$ cat src/rtl/decoder_pkg.sv
// ============================================================================
// Module      : decoder_pkg
// Description : Shared widths, select/one-hot types and the one-hot check
//               function for the binary-to-one-hot decoder.
// Revision    : 1.0 - initial release
// ============================================================================
`default_nettype none

package decoder_pkg;

  localparam int DEC_IN_W  = 3;
  localparam int DEC_OUT_W = 8;

  typedef logic [DEC_IN_W-1:0]  sel_t;
  typedef logic [DEC_OUT_W-1:0] onehot_t;

  function automatic logic onehot_check(input onehot_t v);
    return ($countones(v) == 1);
  endfunction

endpackage

`default_nettype wire

$ cat src/rtl/decoder_core.sv
// ============================================================================
// Module      : decoder_core
// Description : Purely combinational binary-to-one-hot decode of a_i.
// Revision    : 1.0 - initial release
// ============================================================================
`default_nettype none

module decoder_core #(
  parameter int IN_W  = 3,
  parameter int OUT_W = 2**IN_W
) (
  input  logic [IN_W-1:0]  a_i,
  output logic [OUT_W-1:0] x_o
);

  // Equality compare per bit so an unknown select propagates as X on every bit.
  always_comb begin
    x_o = '0;
    for (int k = 0; k < OUT_W; k++) begin
      x_o[k] = (a_i == IN_W'(k));
    end
  end

endmodule

`default_nettype wire

$ cat src/rtl/decoder.sv
// ============================================================================
// Module      : decoder
// Description : One-hot decoder with combinational output, a registered copy
//               with valid flag, and an optional sticky one-hot checker
//               enabled by DECODER_ONEHOT_CHK_EN.
// Revision    : 1.0 - initial release
// ============================================================================
`default_nettype none

module decoder
  import decoder_pkg::*;
#(
  parameter int IN_W = 3
) (
  input  logic                 clk,
  input  logic                 rst,
  input  logic [IN_W-1:0]      a,
  output logic [2**IN_W-1:0]   x,
  output logic [2**IN_W-1:0]   x_q,
  output logic                 x_vld,
  output logic                 err
);

  localparam int OUT_W = 2**IN_W;

  logic [OUT_W-1:0] x_q_d;
  logic             x_vld_q;

  decoder_core #(
    .IN_W  (IN_W),
    .OUT_W (OUT_W)
  ) u_core (
    .a_i (a),
    .x_o (x)
  );

  assign x_q_d = x;

  always_ff @(posedge clk or posedge rst) begin
    if (rst) begin
      x_q     <= '0;
      x_vld_q <= 1'b0;
    end else begin
      x_q     <= x_q_d;
      x_vld_q <= 1'b1;
    end
  end

  assign x_vld = x_vld_q;

`ifdef DECODER_ONEHOT_CHK_EN
  logic err_q;
  logic err_d;
  logic onehot_ok;

  generate
    if (OUT_W == DEC_OUT_W) begin : g_pkg_chk
      assign onehot_ok = onehot_check(onehot_t'(x_q));
    end else begin : g_cnt_chk
      assign onehot_ok = ($countones(x_q) == 1);
    end
  endgenerate

  // Sticky: once a non-one-hot registered value is seen, hold until reset.
  always_comb begin
    err_d = err_q | (x_vld_q & ~onehot_ok);
  end

  always_ff @(posedge clk or posedge rst) begin
    if (rst) begin
      err_q <= 1'b0;
    end else begin
      err_q <= err_d;
    end
  end

  assign err = err_q;
`else
  assign err = 1'b0;
`endif

endmodule

`default_nettype wire

$ cat config.mk
export PLATFORM = ihp-sg13g2
export DESIGN_NAME = decoder
export DESIGN_NICKNAME = d
export VERILOG_FILES = /design/src/rtl/decoder_pkg.sv /design/src/rtl/decoder_core.sv /design/src/rtl/decoder.sv
export SDC_FILE = /design/constraint.sdc
export NUM_CORES = 1
export LEC_CHECK = 0
export BUFFER_PORTS_ARGS = -buffer_cell sg13g2_buf_2
export CAP_MARGIN = 0
export CORE_AREA = 30 30 93 96
export CTS_CLUSTER_DIAMETER = 100
export CTS_CLUSTER_SIZE = 6
export DETAILED_ROUTE_END_ITERATION = 6
export DIE_AREA = 0 0 123 126
export PLACE_DENSITY = 0.32
export SKIP_LAST_GASP = 1
export SLEW_MARGIN = 20
export SYNTH_ARGS = -nofsm -noshare
export SYNTH_HDL_FRONTEND = slang
export SYNTH_HIERARCHICAL = 1
export SYNTH_SLANG_ARGS = --single-unit
$ cat constraint.sdc
create_clock -name clk -period 0.8 [get_ports clk]
set_input_delay 0.16 -clock clk [delete_from_list [all_inputs] [get_ports clk]]
set_output_delay 0.16 -clock clk [all_outputs]
set_load 0.05 [all_outputs]
==> flow_summary.toml, run 1 <==
[status]
status = "complete, no violations"

[synthesis]
synth_warnings = 4
muxShareOfSynthArea = 0
synth_seq_area_share = 0.700
yosys.area_share.simple = 0.196
syn_area_per_cell_um2 = 25.2
synth_fp_nets = 30
synth-compound-area-share = 0
postSynthCellCount = 25
ys_seq_elements = 9
synth_xor_area_frac = 0
synth_area_um2 = 630
synth_top_area_share = 0.700
synthTopCellsByArea = "dfrbpq_1 (70%), nor3_2 (13%), nor2_2 (3.5%)"
yosys.area.top_type = "dfrbpq_1"
synth_comb_area_leader = "simple AND/OR/NAND/NOR gates"
synth_cell_types = 11

[die]
row_count = 17
fp.dieH_um = 126
initial_core_util = 0.157
taps = 0
coreArea_mm2 = 0.00401
ios = 23
die-area_mm2 = 0.0155
fp.dieW_um = 123

[power]
p_per_area_mw_per_mm2 = 1060
power_frac_clock = 0.186
switchingPower_w = 0.000194
leakage_nw = 199
p_seq_frac = 0.673
switching_share = 0.209
combinationalPowerShare = 0.141
ir_drop_v = 0.00296
internal_power_w = 0.000734

[final_layout]
finalNonFillerCells = 50
final_cell_mix = "buf_2 (23), dfrbpq_1 (9), nor3_2 (6)"
drive_above_1_share = 0.760
area_growth_pct = 38.6
fillCellCount = 295
finalNetCount = 56
diodes = 0
fin_area_um2 = 873
layout_commonest_cell = "buf_2"

[flow_run]
max_cap_viol_count = 0

[place]
port_buffers = 21
post_dp_cell_area_um2 = 829
place_inst = 46
gp_congestion = 0.499
hpwl_mm = 1.45

[worst_setup_path]
cp_max_fo = 5
cp-start-kind = "input pin"
cp_data_required_time_ps = 640
end_kind = "output port"
crit_arrival_ps = 600
path_class = "in -> out"

[grt]
grt_use_total = 0.0155
grt_max_degree = 9
grt_antenna_before_repair = 0
grt_pass1_vias = 256
grt_pass1_wl_mm = 2.27
grt-ovfl-total = 0

[detailed_routing]
wl_per_cell_um = 33.0
viasPerCell = 4.70
route.detailed.drc = 0
drtIter0Drc = 21
vias = 235
routed_wl_mm = 1.65
first_pass_iters = 2
route.antenna.remaining_nets = 0

[sta]
tightest_slew_ps = 125
drv_fanout = 0
setup_viol = 0
fmax_mhz = 1320
slew_headroom = 0.950
rsz0062_at_grt = "true"
whs_ps = 193
period_share = 0.947
fin_crit_ps = 758
hold_viol_final = 0
maxSlewViolCount = 0

[clock_network]
h-tree-depth = 1
cts_tree = "done"
ctsRootBufferMaster = "buf_2"
clk_pin_slew_worst_paths_ps = 60
clk_path_buf_depth = 2
postCtsSetupRepairBufs = 0
cts_inserted_buffers = 3
clock_sink_count = 9

[worst_hold_path]
hold_class = "in -> async"
==> area by class of cell <==
| class | instances | area (um2) | share of cell area |
|---|---|---|---|
| flip-flops and latches | 9 | 441 | 0.505 |
| clock inverters | 1 | 5.44 | 0.00624 |
| tie cells | 2 | 14.5 | 0.0166 |
| clock buffers | 3 | 27.2 | 0.0312 |
| inverters | 4 | 43.5 | 0.0499 |
| repair buffers | 22 | 210 | 0.241 |
| multi-input cells | 9 | 131 | 0.150 |
==> Yosys cell counts (all sizes together) <==
master,n
inv,4
nor2,2
nor3,6
nand2,1
buf,1
tiehi,1
dfrbpq,9
tielo,1
==> timing repair <==
action,4_1_cts,5_1_grt
hold buffers,0,0
resized for setup,0,2
hold endpoints to repair,0,0
endpoints found under the setup margin,0,2
==> power by group through the flow <==
stage	combinational [W]	clock, W	sequential (W)
2_1_floorplan	0.0000514	0	0.000664
3_3_place_gp	0.000134	0	0.000634
3_5_place_dp	0.000133	0	0.000634
4_1_cts	0.000133	0.000181	0.000624
5_1_grt	0.000140	0.000196	0.000624
6_report	0.000131	0.000173	0.000625
==> routing by layer <==
metal / GRT usage / up-vias / wire length, um
Metal1: - / 131 / -
Metal3: 0.0230 / 0 / 659
Metal5: 0 / - / 0
Metal4: 0 / 0 / 0
Metal2: 0.0412 / 104 / 989
==> worst max-delay path, stage by stage <==
cell	delay, ps
buf_2	120
inv_8	50
nor3_2	110
buf_4	160
==> metrics by stage <==
stage / worst slack [ps] / utilization / total power (W) / TNS, ps
finish: 42.3 / 0.218 / 0.000929 / 0
CTS: 15.9 / 0.215 / 0.000938 / 0
global route: -1.83 / 0.218 / 0.000959 / -1.83
detailed placement: 15.0 / 0.207 / 0.000767 / 0
floorplan: 106 / - / 0.000715 / 0
global placement: 17.3 / 0.207 / 0.000768 / 0
==> registers in the layout (all words and copies together), names as in the netlist <==
| name | flops |
|---|---|
| x_q | 8 |
| x_vld | 1 |
==> path summary, 6_finish.rpt <==
kind / from / to / depth (start not counted)
min in group clk: a[2] / x_q[1] / 2
max in group asynchronous: rst / x_q[3] / 3
setup / recovery: a[0] / x[3] / 4
hold / removal: rst / x_vld / 2
==> cells by family after synthesis <==
| family | Yosys count |
|---|---|
| flops | 9 |
| simple gates | 9 |
| buf+inv | 5 |
| other cells | 2 |
(Power assumes the default switching activity.)
==> run 2, diff against run 1 <==
Clock period 0.8 ns to 0.9 ns, I/O delays scaled along.
==> run 2 against run 1 <==
  * Global-route usage hardly changed
  * Design area is 1.2% lower
  * Critical path depth stayed put
  * Total power is 11% lower
  * Sequential power is 11% lower
  * Core utilization is 0.27 points lower
  * Non-clock buffer count stayed put
  * Combinational power is 12% lower
  * Highest routed layer unchanged
  * Via count is 0.43% higher
  * Worst setup slack better by 44 ps
  * Clock-buffer cell count stayed put
==> flow_summary.toml, run 2 (same netlist as run 1, synthesis figures left out) <==
[sta]
drv_fanout = 0
hold_viol_final = 0
setup_tns_ps = 0
fmax_mhz = 1230
tightest_slew_ps = 124
period_share = 0.904
maxSlewViolCount = 0
setup_viol = 0
slew_headroom = 0.950
rsz0062_at_grt = "false"
fin_crit_ps = 813

[place]
gp_congestion = 0.498
place_inst = 46
hpwl_mm = 1.44
port_buffers = 21

[clock_network]
postCtsSetupRepairBufs = 0
ctsRootBufferMaster = "buf_2"
clock_sink_count = 9
cts_tree = "done"
h-tree-depth = 1
clk_pin_slew_worst_paths_ps = 50
clk_path_buf_depth = 2
cts_hold_buf = 0
cts_inserted_buffers = 3
cts_resized = 0

[flow_run]
max_cap_viol_count = 0

[grt]
grt_max_degree = 9
grt_pass1_wl_mm = 2.28
grt_pass1_vias = 253
grt_antenna_before_repair = 0
grt-ovfl-total = 0
grt_use_total = 0.0158

[detailed_routing]
vias = 236
route.detailed.drc = 0
routed_wl_mm = 1.67
route.antenna.remaining_nets = 0
first_pass_iters = 2
wl_per_cell_um = 33.3
viasPerCell = 4.72
drtIter0Drc = 19

[status]
status = "complete, no violations"

[final_layout]
final_cell_mix = "buf_2 (25), dfrbpq_1 (9), nor3_2 (6), inv_2 (2), nor2_2 (2)"
seqCellArea_um2 = 441
multi_input_area_um2 = 131
finalNetCount = 56
finalNonFillerCells = 50
fillCellCount = 292
largest_reg_flops = 8
top_register = "x_q"
diodes = 0
layout_commonest_cell = "buf_2"
area_growth_pct = 36.9
drive_above_1_share = 0.760

[die]
die-area_mm2 = 0.0155
initial_core_util = 0.157
row_count = 17
ios = 23
taps = 0
fp.dieH_um = 126
coreArea_mm2 = 0.00401
fp.dieW_um = 123

[worst_setup_path]
cp-start-kind = "input pin"
cp_data_required_time_ps = 720
path_class = "in -> out"
crit_arrival_ps = 630
cp_max_fo = 5
end_kind = "output port"

[power]
finalPower_w = 0.000826
ir_drop_v = 0.00178
p_per_area_mw_per_mm2 = 959
leakage_nw = 198

[worst_hold_path]
hold_class = "in -> async"
[run 2: changes by cell type in the layout (fill, tap and decap cells not counted)]
cell	previous run	this run
buf_2	23	25
buf_4	2	0
[run 2: final cells by class]
cell class,count,share of cell area
Tie cell,2,0.0168
Timing Repair Buffer,22,0.232
Inverter,4,0.0505
Clock buffer,3,0.0316
Clock inverter,1,0.00632
Multi-Input combinational cell,9,0.152
Sequential cell,9,0.512
[run 2: layer usage]
layer	part of all wire	track usage	wire length, um	up-vias
Metal5	0	0	0	-
Metal2	0.61	0.0424	1010	104
Metal1	-	-	-	132
Metal3	0.39	0.0232	650	0
Metal4	0	0	0	0
[run 2: critical path: stages]
cell    delay (ps)
buf_2          120
inv_8           50
nor3_2         110
buf_2          170
[run 2: where the power goes]
group	internal, W	switching, W
Sequential	0.000553	0.00000214
Combinational	0.0000281	0.0000868
Clock	0.0000695	0.0000859
[run 2: worst paths after layout]
kind	slack (ps)	cells after the start	endpoint	start
hold / removal	210	2	x_vld	rst
setup / recovery	90	4	x[3]	a[0]
min in group clk	220	2	x_q[1]	a[2]
max in group asynchronous	500	3	x_q[6]	rst
[run 2: per-stage QoR]
stage | cell area [um2] | util | hold slack (ps) | setup slack (ps)
floorplan | 637 | - | 307 | 186
global placement | 829 | 0.207 | 378 | 76.8
detailed placement | 829 | 0.207 | 377 | 76.8
CTS | 862 | 0.215 | 207 | 76.0
global route | 862 | 0.215 | 203 | 52.1
finish | 862 | 0.215 | 211 | 86.6
